`src/rtl/fetch_pkg.sv`:
```
// rtl/fetch_pkg.sv - shared types, sizes and length decode for the instruction fetch stage
package fetch_pkg;

  typedef enum logic [1:0] {REQ, WAIT, DRAIN} fetch_state_t;

  localparam int HW_W        = 16;
  localparam int BUF_ENTRIES = 3;
  localparam int BUF_W       = HW_W * BUF_ENTRIES;

  // Anything whose low two bits are not 2'b11 is a compressed (16-bit) instruction.
  function automatic logic is_rvc(input logic [1:0] lo);
    return lo != 2'b11;
  endfunction

endpackage

```
`src/rtl/fetch_buffer.sv`:
```
// rtl/fetch_buffer.sv - three-entry halfword queue with 1/2-entry pop, 1/2-entry push and flush
module fetch_buffer
  import fetch_pkg::*;
(
  input  logic              i_clk,
  input  logic              i_rst,
  input  logic              i_flush,
  input  logic [1:0]        i_pop,
  input  logic [1:0]        i_push,
  input  logic [2*HW_W-1:0] i_push_data,
  output logic [1:0]        o_cnt,
  output logic [1:0]        o_nxt_cnt,
  output logic [HW_W-1:0]   o_nxt_hw0,
  output logic [HW_W-1:0]   o_nxt_hw1
);

  logic [BUF_W-1:0]  r_buf;
  logic [1:0]        r_cnt;
  logic [BUF_W-1:0]  w_shift;
  logic [BUF_W-1:0]  w_nxt;
  logic [2*HW_W-1:0] w_ins;
  logic [1:0]        w_sh_cnt;
  logic [1:0]        w_nxt_cnt;

  // Entries above cnt are kept zero, so a push can simply be OR-ed in at the tail.
  always_comb begin
    w_shift   = r_buf >> (HW_W * i_pop);
    w_sh_cnt  = r_cnt - i_pop;
    w_ins     = '0;
    if (i_push == 2'd2)
      w_ins = i_push_data;
    else if (i_push == 2'd1)
      w_ins = {{HW_W{1'b0}}, i_push_data[HW_W-1:0]};
    w_nxt     = w_shift | (BUF_W'(w_ins) << (HW_W * w_sh_cnt));
    w_nxt_cnt = w_sh_cnt + i_push;
    if (i_flush) begin
      w_nxt     = '0;
      w_nxt_cnt = 2'd0;
    end
  end

  always_ff @(posedge i_clk) begin
    if (i_rst) begin
      r_buf <= '0;
      r_cnt <= 2'd0;
    end else begin
      r_buf <= w_nxt;
      r_cnt <= w_nxt_cnt;
    end
  end

  assign o_cnt     = r_cnt;
  assign o_nxt_cnt = w_nxt_cnt;
  assign o_nxt_hw0 = w_nxt[HW_W-1:0];
  assign o_nxt_hw1 = w_nxt[2*HW_W-1:HW_W];

endmodule

```
`src/rtl/instr_fetch.sv`:
```
// rtl/instr_fetch.sv - fetch PC, word reads and RV32IC repacking into one instruction per handshake
module instr_fetch
  import fetch_pkg::*;
#(
  parameter logic [31:0] RESET_PC = 32'h0000_0000
) (
  input  logic        clk,
  input  logic        rst,
  output logic        mem_rreq,
  output logic [31:0] mem_raddr,
  input  logic        mem_rgnt,
  input  logic        mem_rvalid,
  input  logic [31:0] mem_rdata,
  input  logic        redirect,
  input  logic [31:0] redirect_pc,
  output logic        instr_valid,
  input  logic        instr_ready,
  output logic [31:0] instr_data,
  output logic [31:0] instr_pc,
  output logic [2:0]  instr_size
);

  fetch_state_t r_state, w_state_nxt;
  logic [31:0]  r_head_pc, r_fetch_addr, w_head_pc_nxt;
  logic         r_skip;
  logic         r_valid;
  logic [31:0]  r_data, r_pc;
  logic [2:0]   r_size;

  logic         w_consume, w_append, w_nxt_long, w_nxt_valid, w_unused_pc0;
  logic [1:0]   w_cons_n, w_pop, w_push, w_cnt, w_nxt_cnt;
  logic [31:0]  w_push_data;
  logic [15:0]  w_nxt_hw0, w_nxt_hw1;

  assign w_unused_pc0 = redirect_pc[0];
  assign w_consume    = r_valid && instr_ready;
  assign w_cons_n     = w_consume ? ((r_size == 3'd4) ? 2'd2 : 2'd1) : 2'd0;
  assign w_pop        = redirect ? 2'd0 : w_cons_n;
  assign mem_rreq     = !rst && (r_state == REQ) && ((w_cnt - w_cons_n) <= 2'd1);
  assign mem_raddr    = rst ? 32'h0 : r_fetch_addr;
  assign w_push       = w_append ? (r_skip ? 2'd1 : 2'd2) : 2'd0;
  assign w_push_data  = r_skip ? {16'h0, mem_rdata[31:16]} : mem_rdata;

  fetch_buffer u_buf (
    .i_clk       (clk),
    .i_rst       (rst),
    .i_flush     (redirect),
    .i_pop       (w_pop),
    .i_push      (w_push),
    .i_push_data (w_push_data),
    .o_cnt       (w_cnt),
    .o_nxt_cnt   (w_nxt_cnt),
    .o_nxt_hw0   (w_nxt_hw0),
    .o_nxt_hw1   (w_nxt_hw1)
  );

  // A redirect never suppresses the state move: in-flight reads must still be drained.
  always_comb begin
    w_state_nxt = r_state;
    w_append    = 1'b0;
    case (r_state)
      REQ:     if (mem_rreq && mem_rgnt) w_state_nxt = redirect ? DRAIN : WAIT;
      WAIT: begin
        if (mem_rvalid) begin
          w_state_nxt = REQ;
          w_append    = !redirect;
        end else if (redirect) begin
          w_state_nxt = DRAIN;
        end
      end
      DRAIN:   if (mem_rvalid) w_state_nxt = REQ;
      default: w_state_nxt = REQ;
    endcase
  end

  always_comb begin
    w_head_pc_nxt = r_head_pc;
    if (redirect)
      w_head_pc_nxt = {redirect_pc[31:1], 1'b0};
    else if (w_consume)
      w_head_pc_nxt = r_head_pc + {29'h0, r_size};
    w_nxt_long  = !is_rvc(w_nxt_hw0[1:0]);
    w_nxt_valid = w_nxt_long ? (w_nxt_cnt >= 2'd2) : (w_nxt_cnt >= 2'd1);
  end

  always_ff @(posedge clk) begin
    if (rst) begin
      r_state      <= REQ;
      r_head_pc    <= {RESET_PC[31:1], 1'b0};
      r_fetch_addr <= {RESET_PC[31:2], 2'b00};
      r_skip       <= RESET_PC[1];
      r_valid      <= 1'b0;
      r_data       <= 32'h0;
      r_pc         <= 32'h0;
      r_size       <= 3'd0;
    end else begin
      r_state   <= w_state_nxt;
      r_head_pc <= w_head_pc_nxt;
      if (redirect) begin
        r_fetch_addr <= {redirect_pc[31:2], 2'b00};
        r_skip       <= redirect_pc[1];
      end else if (w_append) begin
        r_fetch_addr <= r_fetch_addr + 32'd4;
        r_skip       <= 1'b0;
      end
      r_valid <= w_nxt_valid;
      r_data  <= !w_nxt_valid ? 32'h0 : (w_nxt_long ? {w_nxt_hw1, w_nxt_hw0} : {16'h0, w_nxt_hw0});
      r_pc    <= w_nxt_valid ? w_head_pc_nxt : 32'h0;
      r_size  <= !w_nxt_valid ? 3'd0 : (w_nxt_long ? 3'd4 : 3'd2);
    end
  end

  assign instr_valid = r_valid;
  assign instr_data  = r_data;
  assign instr_pc    = r_pc;
  assign instr_size  = r_size;

endmodule

```
`config.mk`:
```
export PLATFORM = ihp-sg13g2
export DESIGN_NAME = instr_fetch
export DESIGN_NICKNAME = d
export VERILOG_FILES = /design/src/rtl/fetch_pkg.sv /design/src/rtl/fetch_buffer.sv /design/src/rtl/instr_fetch.sv
export SDC_FILE = /design/constraint.sdc
export NUM_CORES = 1
export LEC_CHECK = 0
export BUFFER_PORTS_ARGS = -buffer_cell sg13g2_buf_2
export CAP_MARGIN = 5
export CORE_ASPECT_RATIO = 0.7
export CORE_MARGIN = 24
export CORE_UTILIZATION = 40
export CTS_BUF_LIST = sg13g2_buf_8 sg13g2_buf_16
export DETAILED_ROUTE_END_ITERATION = 6
export PLACE_DENSITY = 0.71
export SETUP_SLACK_MARGIN = 0.05
export SYNTH_ARGS = -nofsm -noshare
export SYNTH_HDL_FRONTEND = slang
export SYNTH_HIERARCHICAL = 1
export SYNTH_SLANG_ARGS = --single-unit
```
`constraint.sdc`:
```
create_clock -name clk -period 3.05 [get_ports clk]
set_clock_uncertainty 0.15 [all_clocks]
set_input_delay 0.61 -clock clk [delete_from_list [all_inputs] [get_ports clk]]
set_output_delay 0.61 -clock clk [all_outputs]
set_load 0.1 [all_outputs]
```
==> results of run 1 <==
-- critical path: stages --
cell,delay (ps)
sg13g2_buf_2,80
sg13g2_nand3b_1,170
sg13g2_nor3_2,200
sg13g2_xor2_1,270
sg13g2_nand2_1,100
sg13g2_o21ai_1,120
sg13g2_nor2b_1,160
sg13g2_nand2_1,180
sg13g2_a21oi_2,120
sg13g2_or2_1,120
sg13g2_inv_2,100
sg13g2_buf_1,180
sg13g2_buf_1,130
sg13g2_and2_1,80
-- cells in the mapped netlist, types with 2 or more instances --
master / instances
sg13g2_or4_1: 2
sg13g2_buf_1: 61
sg13g2_nand4_1: 11
sg13g2_dfrbpq_1: 182
sg13g2_inv_1: 38
sg13g2_a221oi_1: 8
sg13g2_nand2b_1: 6
sg13g2_nand3b_1: 2
sg13g2_buf_2: 13
sg13g2_nand3_1: 42
sg13g2_nor3_1: 40
sg13g2_xor2_1: 18
sg13g2_or2_1: 9
sg13g2_xnor2_1: 23
sg13g2_a22oi_1: 47
sg13g2_nor4_2: 3
sg13g2_mux2_1: 59
sg13g2_or3_1: 8
sg13g2_a21oi_1: 79
sg13g2_buf_4: 4
sg13g2_nor4_1: 20
sg13g2_and4_1: 6
sg13g2_and3_1: 12
sg13g2_and2_1: 79
sg13g2_a21o_1: 4
sg13g2_o21ai_1: 80
sg13g2_nand2_1: 66
sg13g2_nor2b_1: 80
sg13g2_nor2_1: 58
sg13g2_buf_8: 4
sg13g2_tiehi: 2
-- routing by layer --
| layer | GRT usage, % | wire length (µm) | vias up |
|---|---|---|---|
| Metal5 | 0 | 0 | - |
| Metal4 | 0.0822 | 981 | 0 |
| Metal3 | 14.3 | 20300 | 189 |
| Metal2 | 18.7 | 21500 | 3835 |
| Metal1 | - | - | 4503 |
-- area by class of cell --
| cell class | count | area (µm²) | area share [%] |
|---|---|---|---|
| clock buffers | 49 | 1500 | 6.77 |
| clock inverters | 10 | 54.4 | 0.245 |
| inverters | 39 | 214 | 0.964 |
| multi-input cells | 766 | 7880 | 35.5 |
| flip-flops and latches | 182 | 8920 | 40.2 |
| tie cells | 185 | 1340 | 6.05 |
| repair buffers | 272 | 2290 | 10.3 |
-- per-stage QoR --
| stage | hold slack, ps | utilization [%] | power (mW) | worst slack, ps |
|---|---|---|---|---|
| after floorplan | 102 | - | 3.60 | 83.5 |
| after global placement | 111 | 48.3 | 3.71 | 223 |
| after detailed placement | 114 | 48.3 | 3.71 | 140 |
| after CTS | 123 | 51.9 | 6.06 | 540 |
| after global routing | 144 | 51.9 | 6.20 | 366 |
| final | 121 | 51.9 | 6.04 | 547 |
-- report_power, final --
| part | switching (mW) | internal, mW |
|---|---|---|
| logic | 0.244 | 0.114 |
| clock network | 0.778 | 1.57 |
| registers | 0.0397 | 3.29 |
| total | 1.06 | 4.97 |
-- cell families (layout without fill, tap and decap cells) --
family	Yosys count	in the layout	share of synthesized area, %
XOR/XNOR	41	41	3.36
buffers and inverters	121	370	5.23
multiplexers	59	59	6.04
other	3	185	0.123
AND/OR/NAND/NOR	448	448	23.0
AO/OA/AOI/OAI	218	218	12.0
flip-flops	182	182	50.3
-- state kept, by name (all words and copies together), names as in the netlist --
signal / flops
u_buf/r_buf: 48
r_fetch_addr: 30
r_head_pc: 32
instr_data: 32
instr_valid: 1
r_state: 2
r_skip: 1
u_buf/o_cnt: 2
instr_size: 2
instr_pc: 32
-- worst paths after layout --
| path | startpoint | end | slack (ps) | cells after the start |
|---|---|---|---|---|
| worst max-delay path | mem_rvalid | instr_data[11]$_SDFF_PP0_ | 550 | 14 |
| worst min-delay path | r_head_pc[0]$_SDFF_PP0_ | r_head_pc[0]$_SDFF_PP0_ | 120 | 1 |
| worst max register to register | r_state[0]$_SDFFE_PP0P_ | instr_data[11]$_SDFF_PP0_ | 590 | 13 |
| worst min register to register | r_head_pc[0]$_SDFF_PP0_ | r_head_pc[0]$_SDFF_PP0_ | 120 | 1 |
==> metrics.md, run 1 <==
| Metric | Value |
|---|---|
| Largest driver fanout on the critical path | 8 |
| Layout cell share with drive strength beyond 1 | 15.2% |
| Iteration count of the initial detailed-routing pass | 4 |
| Number of setup buffers added after CTS | 0 |
| Total power density per cell area | 272 nW/µm² |
| Std-Cell Core Area | 42800 µm² |
| Number of gates resized after CTS | 0 |
| Routability Congestion | 0.527 |
| Clock latency of the later-clocked register in the worst-skew pair | 380 ps |
| Total number of vias | 8527 |
| Chip Width | 300 µm |
| Layout Cell Area excl Fill | 22200 µm² |
| CTS tree | done |
| Share of Yosys cell area claimed by the top area cell type | 50.3% |
| Vias in the first global route | 8874 |
| Cts bufs inserted | 49 |
| Fill cell count | 2456 |
| Cells after DPL | 1444 |
| Most instantiated flip-flop cell in the synthesis netlist | sg13g2_dfrbpq_1 |
| Half-perimeter wire length of the detailed placement result | 34600 µm |
| Count of clock tree sinks | 182 |
| Violations in the final reports | fanout limit |
| Post-synthesis sequential element count | 182 |
| IO buf count | 166 |
| Congestion Overflow GR | 0 |
| Maximum level of the CTS H-tree | 5 |
| Worst relative slew slack | 77.0% |
| Full die area | 67100 µm² |
| Highest-count cells in the layout ignoring fill and taps | sg13g2_dfrbpq_1 (182), sg13g2_tiehi (182), sg13g2_buf_2 (167) |
| Max-cap violation count | 0 |
| Drc violations | 0 |
| Per-cell routed wire length | 28.4 µm |
| Status | finished, violations left |
| Number of non-filler instances in the completed layout | 1503 |
| Setup repair after global routing missed its margin | no |
| Critical path class | primary input to register |
| Clock slew seen by the registers of the worst setup and hold paths | 30 ps |
| Final hold viol count | 0 |
| Post-detailed-routing wire length | 42700 µm |
| Clock root buffer | sg13g2_buf_8 |
| Leakage power | 1400 nW |
| Max-fanout violation count | 1 |
| Proportion of synthesized chip area in sequential cells | 50.3% |
| Final net count | 1565 |
| Startpoint types | primary input |
| Crit end category | register |
| Syn avg cell area | 16.5 µm² |
| Chip height | 224 µm |
| Dominant cell type by area after synthesis | sg13g2_dfrbpq_1 |
| Maximum operating frequency | 400 MHz |
| Gate count of the mapped netlist | 1072 |
| Buffer levels on the longest clock path | 3 |
| Largest cells by area after synthesis | sg13g2_dfrbpq_1 (50%), sg13g2_mux2_1 (6.0%), sg13g2_nor2b_1 (4.1%) |
| Number of max-slew violations in the final report | 0 |
| Maximum vdd drop | 5140 µV |
| Post-synthesis cell type count | 37 |
| Critical path data required time | 3160 ps |
| Total inserted antenna cells | 0 |
| Final setup violation count | 0 |
| Wire length of the first global-routing pass | 63500 µm |
| Setup TNS after final layout | 0 ps |
| Vias per cell | 5.67 |
| Slew of the pin with the lowest slew margin | 577 ps |
| Antenna violations before repair | 0 |
| Ports placed on the boundary | 171 |
| Crit path arrival time | 2610 ps |
| Overall fraction of global-route tracks in use | 8.19% |
| Initial standard-cell utilization of the core | 41.4% |
| Antenna-violating nets left | 0 |
| Violation count after the first detailed-route iteration | 428 |
| Placement Cell Area | 20600 µm² |
| Syn Std Cell Area | 17700 µm² |
| Final critical delay including setup and external delays | 2500 ps |
| # Taps | 0 |
| Hold-fix buffer count after cts | 0 |
| Number of rows created at floorplan | 45 |
| Syn. warnings | 4 |
| Maximum number of pins on one net before global-route repair | 17 |
| Share of the clock period used by the worst path | 82.0% |
| Layout area overhead | 25.3% |
| Hold/Removal Path Class | register to register |
Note: power is estimated with default switching activity, not from simulation.
==> inputs of run 2 (changes only) <==
PLACE_DENSITY = 0.69   (was 0.71)
clock period = 2.6 ns   (was 3.05 ns; I/O delays follow)
==> metrics.md, run 2 (synthesis results as in run 1) <==
| Metric | Value |
|---|---|
| Violation count after the first detailed-route iteration | 453 (+5.8%) |
| Number of rows created at floorplan | 45 (unchanged) |
| Buffer levels on the longest clock path | 3 (unchanged) |
| Combined buffer and inverter count along the critical path | 3 (-1) |
| Antenna-violating nets left | 0 (unchanged) |
| Crit end category | register |
| Leakage power | 1400 nW (about the same) |
| Number of flip-flops in the largest register | 48 (unchanged) |
| Share of the clock period used by the worst path | 87.3% |
| Hold/Removal Path Class | register to register |
| Max-fanout violation count | 1 (unchanged) |
| Logic depth of the worst setup path including buffers | 12 (-2) |
| Power consumption | 7.09 mW (+17%) |
| Top register by number of flip-flops | u_buf/r_buf |
| Overall fraction of global-route tracks in use | 8.29% (+0.10 points) |
| Cts bufs inserted | 49 (unchanged) |
| Critical path class | register to register |
| Per-cell routed wire length | 28.5 µm (+0.28%) |
| Vias in the first global route | 8946 (+0.81%) |
| CTS tree | done |
| Cell family contributing the most delay on the critical path | simple AND/OR/NAND/NOR gates |
| Routed length on Metal4 | 1090 µm (+11%) |
| Number of gates resized after CTS | 0 (unchanged) |
| Number of setup buffers added after CTS | 0 (unchanged) |
| Final net count | 1567 (+0.13%) |
| Fill cell count | 2437 (-0.77%) |
| Initial standard-cell utilization of the core | 41.4% (unchanged) |
| Slew of the pin with the lowest slew margin | 552 ps (-24.7 ps) |
| Max stage delay cell, worst path | sg13g2_dfrbpq_1 |
| Layout cell share with drive strength beyond 1 | 15.8% (+0.64 points) |
| Maximum vdd drop | 4650 µV (-9.6%) |
| Cells after DPL | 1446 (+0.14%) |
| Final setup violation count | 0 (unchanged) |
| Clock slew seen by the registers of the worst setup and hold paths | 30 ps (about the same) |
| Setup TNS after final layout | 0 ps (unchanged) |
| # Taps | 0 (unchanged) |
| Hold Path Cell Cnt | 1 (unchanged) |
| Total power density per cell area | 318 nW/µm² (+17%) |
| Final hold viol count | 0 (unchanged) |
| Number of max-slew violations in the final report | 0 (unchanged) |
| Violations in the final reports | fanout limit |
| Final critical delay including setup and external delays | 2270 ps |
| Hold-fix buffer count after cts | 0 (unchanged) |
| Total inserted antenna cells | 0 (unchanged) |
| IO buf count | 166 (unchanged) |
| Std-Cell Core Area | 42800 µm² (unchanged) |
| Clock root buffer | sg13g2_buf_8 |
| Critical path data required time | 2660 ps (-500 ps) |
| Routed length on Metal3 | 20600 µm (+1.5%) |
| Antenna violations before repair | 0 (unchanged) |
| Wire length on Metal2 | 21200 µm (-1.3%) |
| Post-detailed-routing wire length | 42900 µm (+0.41%) |
| Wire length of the first global-routing pass | 64100 µm (+1.0%) |
| Ports placed on the boundary | 171 (unchanged) |
| Largest driver fanout on the critical path | 8 (unchanged) |
| Clock latency of the later-clocked register in the worst-skew pair | 380 ps (about the same) |
| Startpoint types | register |
| Maximum level of the CTS H-tree | 5 (unchanged) |
| Layout area overhead | 25.8% |
| Number of non-filler instances in the completed layout | 1505 (+0.13%) |
| Vias per cell | 5.71 (+0.72%) |
| Crit path arrival time | 2330 ps (-280 ps) |
| Total number of vias | 8600 (+0.86%) |
| Highest-count cells in the layout ignoring fill and taps | sg13g2_dfrbpq_1 (182), sg13g2_tiehi (182), sg13g2_buf_2 (170) |
| Max-cap violation count | 0 (unchanged) |
| Critical Path, Cell by Cell | nand2b_1 -> nor3_1 -> buf_1 -> mux2_1 -> a22oi_1 -> o21ai_1 -> nor2b_2 -> nand2_2 -> a21oi_2 -> buf_1 -> buf_1 -> nor4_1 |
| Count of clock tree sinks | 182 (unchanged) |
| Iteration count of the initial detailed-routing pass | 7 (+3) |
| Status | finished, violations left |
| Maximum operating frequency | 440 MHz |
| Maximum number of pins on one net before global-route repair | 17 (unchanged) |
| Worst relative slew slack | 78.0% (+0.99 points) |
| Drc violations | 0 (unchanged) |
| Half-perimeter wire length of the detailed placement result | 34700 µm (+0.27%) |
| Chip height | 224 µm (unchanged) |
| Chip Width | 300 µm (unchanged) |
| Congestion Overflow GR | 0 (unchanged) |
| Routability Congestion | 0.530 (+0.47%) |
| Largest stage delay, worst path | 220 ps (-50 ps) |
| Worst r2r path cells | 12 (-1) |
| Full die area | 67100 µm² (unchanged) |
| Setup repair after global routing missed its margin | no |
| Most frequent CP cell | sg13g2_buf_1 |
[run 2: cell types whose count changed in the layout (fill, tap and decap cells not counted), sizes merged]
| cell | change |
|---|---|
| buf | +2 |
[run 2: area by class of cell]
| cell class | count | area, µm² | area share (%) |
|---|---|---|---|
| Multi-Input combinational cell | 766 | 7900 | 35.4 |
| Tie cell | 185 | 1340 | 6.02 |
| Clock buffer | 49 | 1500 | 6.74 |
| Inverter | 39 | 218 | 0.976 |
| Timing Repair Buffer | 274 | 2370 | 10.6 |
| Clock inverter | 10 | 54.4 | 0.244 |
| Sequential cell | 182 | 8920 | 40.0 |
[run 2: power by group]
| group | internal (mW) | switching [mW] | total (mW) |
|---|---|---|---|
| combinational | 0.137 | 0.290 | 0.427 |
| sequential | 3.86 | 0.0452 | 3.91 |
| clock | 1.84 | 0.914 | 2.75 |
| total | 5.84 | 1.25 | 7.09 |
[run 2: per-layer routing]
| layer | GRT usage, % | up-vias | share of wire (%) |
|---|---|---|---|
| Metal2 | 18.6 | 3871 | 49 |
| Metal3 | 14.8 | 219 | 48 |
| Metal1 | - | 4503 | - |
| Metal5 | 0 | - | 0.086 |
| Metal4 | 0.0379 | 7 | 2.5 |
[run 2: through the flow]
stage          hold slack (ps)  cell area, µm²  setup slack (ps)  utilization, %
3_5_place_dp               130           20700              4.05            48.5
6_report                   141           22300               330            52.1
2_1_floorplan              102           19200              52.4               -
4_1_cts                    141           22300               314            52.1
3_3_place_gp               122           20700              63.8            48.5
5_1_grt                    156           22300              82.0            52.1
[run 2: path summary, 6_finish.rpt]
path / start / endpoint / slack, ps
max reg2reg: instr_size[1]$_SDFF_PP0_ / instr_pc[24]$_SDFF_PP0_ / 330
max: instr_size[1]$_SDFF_PP0_ / instr_pc[24]$_SDFF_PP0_ / 330
min: r_head_pc[0]$_SDFF_PP0_ / r_head_pc[0]$_SDFF_PP0_ / 140
min reg2reg: r_head_pc[0]$_SDFF_PP0_ / r_head_pc[0]$_SDFF_PP0_ / 140
[run 2: worst register-to-register path, stage by stage, from the launching register on]
cell,delay [ps]
sg13g2_dfrbpq_1,220
sg13g2_nand2b_1,140
sg13g2_nor3_1,220
sg13g2_buf_1,220
sg13g2_mux2_1,200
sg13g2_a22oi_1,90
sg13g2_o21ai_1,80
sg13g2_nor2b_2,100
sg13g2_nand2_2,70
sg13g2_a21oi_2,70
sg13g2_buf_1,170
sg13g2_buf_1,180
sg13g2_nor4_1,200
==> inputs of run 3 (changes only) <==
MAX_ROUTING_LAYER = Metal4   (was unset)
==> metrics.md, run 3 (synthesis results as in run 1) <==
| Metric | Value |
|---|---|
| Total power density per cell area | 318 nW/µm² (about the same) |
| Largest stage delay, worst path | 220 ps (about the same) |
| Cell family contributing the most delay on the critical path | simple AND/OR/NAND/NOR gates |
| Maximum vdd drop | 4630 µV (-0.27%) |
| Wire length on Metal2 | 21200 µm (+0.36%) |
| Placement Cell Area | 20700 µm² (unchanged) |
| Leakage power | 1400 nW (unchanged) |
| Busiest layer in global routing | Metal2 |
| Maximum level of the CTS H-tree | 5 (unchanged) |
| Max-cap violation count | 0 (unchanged) |
| IO buf count | 166 (unchanged) |
| Per-cell routed wire length | 28.6 µm (+0.16%) |
| Vias per cell | 5.70 (-0.31%) |
| Most frequent CP cell | sg13g2_buf_1 |
| Max stage delay cell, worst path | sg13g2_dfrbpq_1 |
| Number of flip-flops in the largest register | 48 (unchanged) |
| Number of rows created at floorplan | 45 (unchanged) |
| Overall fraction of global-route tracks in use | 11.4% (+3.2 points) |
| Layout Cell Area excl Fill | 22300 µm² (unchanged) |
| Clock slew seen by the registers of the worst setup and hold paths | 30 ps (about the same) |
| Top register by number of flip-flops | u_buf/r_buf |
| Cts bufs inserted | 49 (unchanged) |
| Layout area overhead | 25.8% (unchanged) |
| Total inserted antenna cells | 0 (unchanged) |
| Crit path arrival time | 2310 ps (-20 ps) |
| Number of gates resized after CTS | 0 (unchanged) |
| Buffer levels on the longest clock path | 3 (unchanged) |
| # Taps | 0 (unchanged) |
| Routed length on Metal3 | 20700 µm (+0.57%) |
| Grt Metal2 use | 18.6% (about the same) |
| Crit end category | register |
| Hold-fix buffer count after cts | 0 (unchanged) |
| Post-detailed-routing wire length | 43000 µm (+0.16%) |
| Clock latency of the later-clocked register in the worst-skew pair | 380 ps (about the same) |
| Routability Congestion | 0.658 (+24%) |
| Setup TNS after final layout | 0 ps (unchanged) |
| Congestion Overflow GR | 0 (unchanged) |
| Half-perimeter wire length of the detailed placement result | 34700 µm (unchanged) |
| Maximum operating frequency | 445 MHz (+0.98%) |
| Metal3 routing resource usage after global routing | 14.8% (+0.020 points) |
| Total number of vias | 8573 (-0.31%) |
| Iteration count of the initial detailed-routing pass | 5 (-2) |
| Maximum number of pins on one net before global-route repair | 17 (unchanged) |
| Number of max-slew violations in the final report | 0 (unchanged) |
| Critical path class | register to register |
| Highest-count cells in the layout ignoring fill and taps | sg13g2_dfrbpq_1 (182), sg13g2_tiehi (182), sg13g2_buf_2 (170) |
| Combined buffer and inverter count along the critical path | 3 (unchanged) |
| Violation count after the first detailed-route iteration | 469 (+3.5%) |
| Chip height | 224 µm (unchanged) |
| Critical Path, Cell by Cell | nand2b_1 -> nor3_1 -> buf_1 -> mux2_1 -> a22oi_1 -> o21ai_1 -> nor2b_2 -> nand2_2 -> a21oi_2 -> buf_1 -> buf_1 -> nor4_1 |
| CTS tree | done |
| Drc violations | 0 (unchanged) |
| Slew of the pin with the lowest slew margin | 520 ps (-31.7 ps) |
| Routed length on Metal4 | 1000 µm (-8.1%) |
| Initial standard-cell utilization of the core | 41.4% (unchanged) |
| Antenna violations before repair | 0 (unchanged) |
| Share of the clock period used by the worst path | 86.5% (-0.85 points) |
| Count of clock tree sinks | 182 (unchanged) |
| Hold/Removal Path Class | register to register |
| Violations in the final reports | fanout limit |
| Startpoint types | register |
| Final setup violation count | 0 (unchanged) |
| Status | finished, violations left |
| GR Metal4 Demand/Resource | 0.0379% (unchanged) |
| Fill cell count | 2437 (unchanged) |
| Final critical delay including setup and external delays | 2250 ps (-22.1 ps) |
| Number of setup buffers added after CTS | 0 (unchanged) |
| Final hold viol count | 0 (unchanged) |
| Layout cell share with drive strength beyond 1 | 15.8% (unchanged) |
| Clock root buffer | sg13g2_buf_8 |
| Final net count | 1567 (unchanged) |
| Critical path data required time | 2660 ps (about the same) |
| Largest driver fanout on the critical path | 8 (unchanged) |
| Max-fanout violation count | 1 (unchanged) |
| Full die area | 67100 µm² (unchanged) |
| Chip Width | 300 µm (unchanged) |
| Power consumption | 7.09 mW (about the same) |
| Worst relative slew slack | 79.2% (+1.3 points) |
| Ports placed on the boundary | 171 (unchanged) |
| Std-Cell Core Area | 42800 µm² (unchanged) |
| Wire length of the first global-routing pass | 64200 µm (+0.13%) |
| Vias in the first global route | 8996 (+0.56%) |
| Setup repair after global routing missed its margin | no |
| Antenna-violating nets left | 0 (unchanged) |
-- run 3: cell counts in the layout (fill, tap and decap cells not counted) --
No cell type changed its count.
-- run 3: routing by layer --
metal / up-vias / part of all wire (%)
Metal2: 3873 / 49
Metal5: - / 0
Metal1: 4503 / -
Metal4: 0 / 2.3
Metal3: 197 / 48
-- run 3: layout make-up --
type,count,area [µm²],share of cell area (%)
Clock buffer,49,1500,6.74
Clock inverter,10,54.4,0.244
Inverter,39,218,0.976
Multi-Input combinational cell,766,7900,35.4
Sequential cell,182,8920,40.0
Tie cell,185,1340,6.02
Timing Repair Buffer,274,2370,10.6
-- run 3: worst paths after layout --
path | to | slack (ps) | cells after the start | startpoint
worst max-delay path | instr_pc[24]$_SDFF_PP0_ | 350 | 12 | instr_size[1]$_SDFF_PP0_
worst min-delay path | r_head_pc[0]$_SDFF_PP0_ | 150 | 1 | r_head_pc[0]$_SDFF_PP0_
worst max register to register | instr_pc[24]$_SDFF_PP0_ | 350 | 12 | instr_size[1]$_SDFF_PP0_
worst min register to register | r_head_pc[0]$_SDFF_PP0_ | 150 | 1 | r_head_pc[0]$_SDFF_PP0_
-- run 3: power by group --
part / switching, mW / internal, mW / total [mW]
logic: 0.289 / 0.137 / 0.427
registers: 0.0453 / 3.86 / 3.91
clock network: 0.916 / 1.84 / 2.75
-- run 3: stage by stage --
stage	cells	hold WS [ps]	utilization [%]	worst slack [ps]
2_1_floorplan	1254	102	-	52.4
5_1_grt	1505	156	52.1	85.8
3_5_place_dp	1446	130	48.5	4.05
6_report	1505	146	52.1	352
4_1_cts	1505	141	52.1	314
3_3_place_gp	1446	122	48.5	63.8
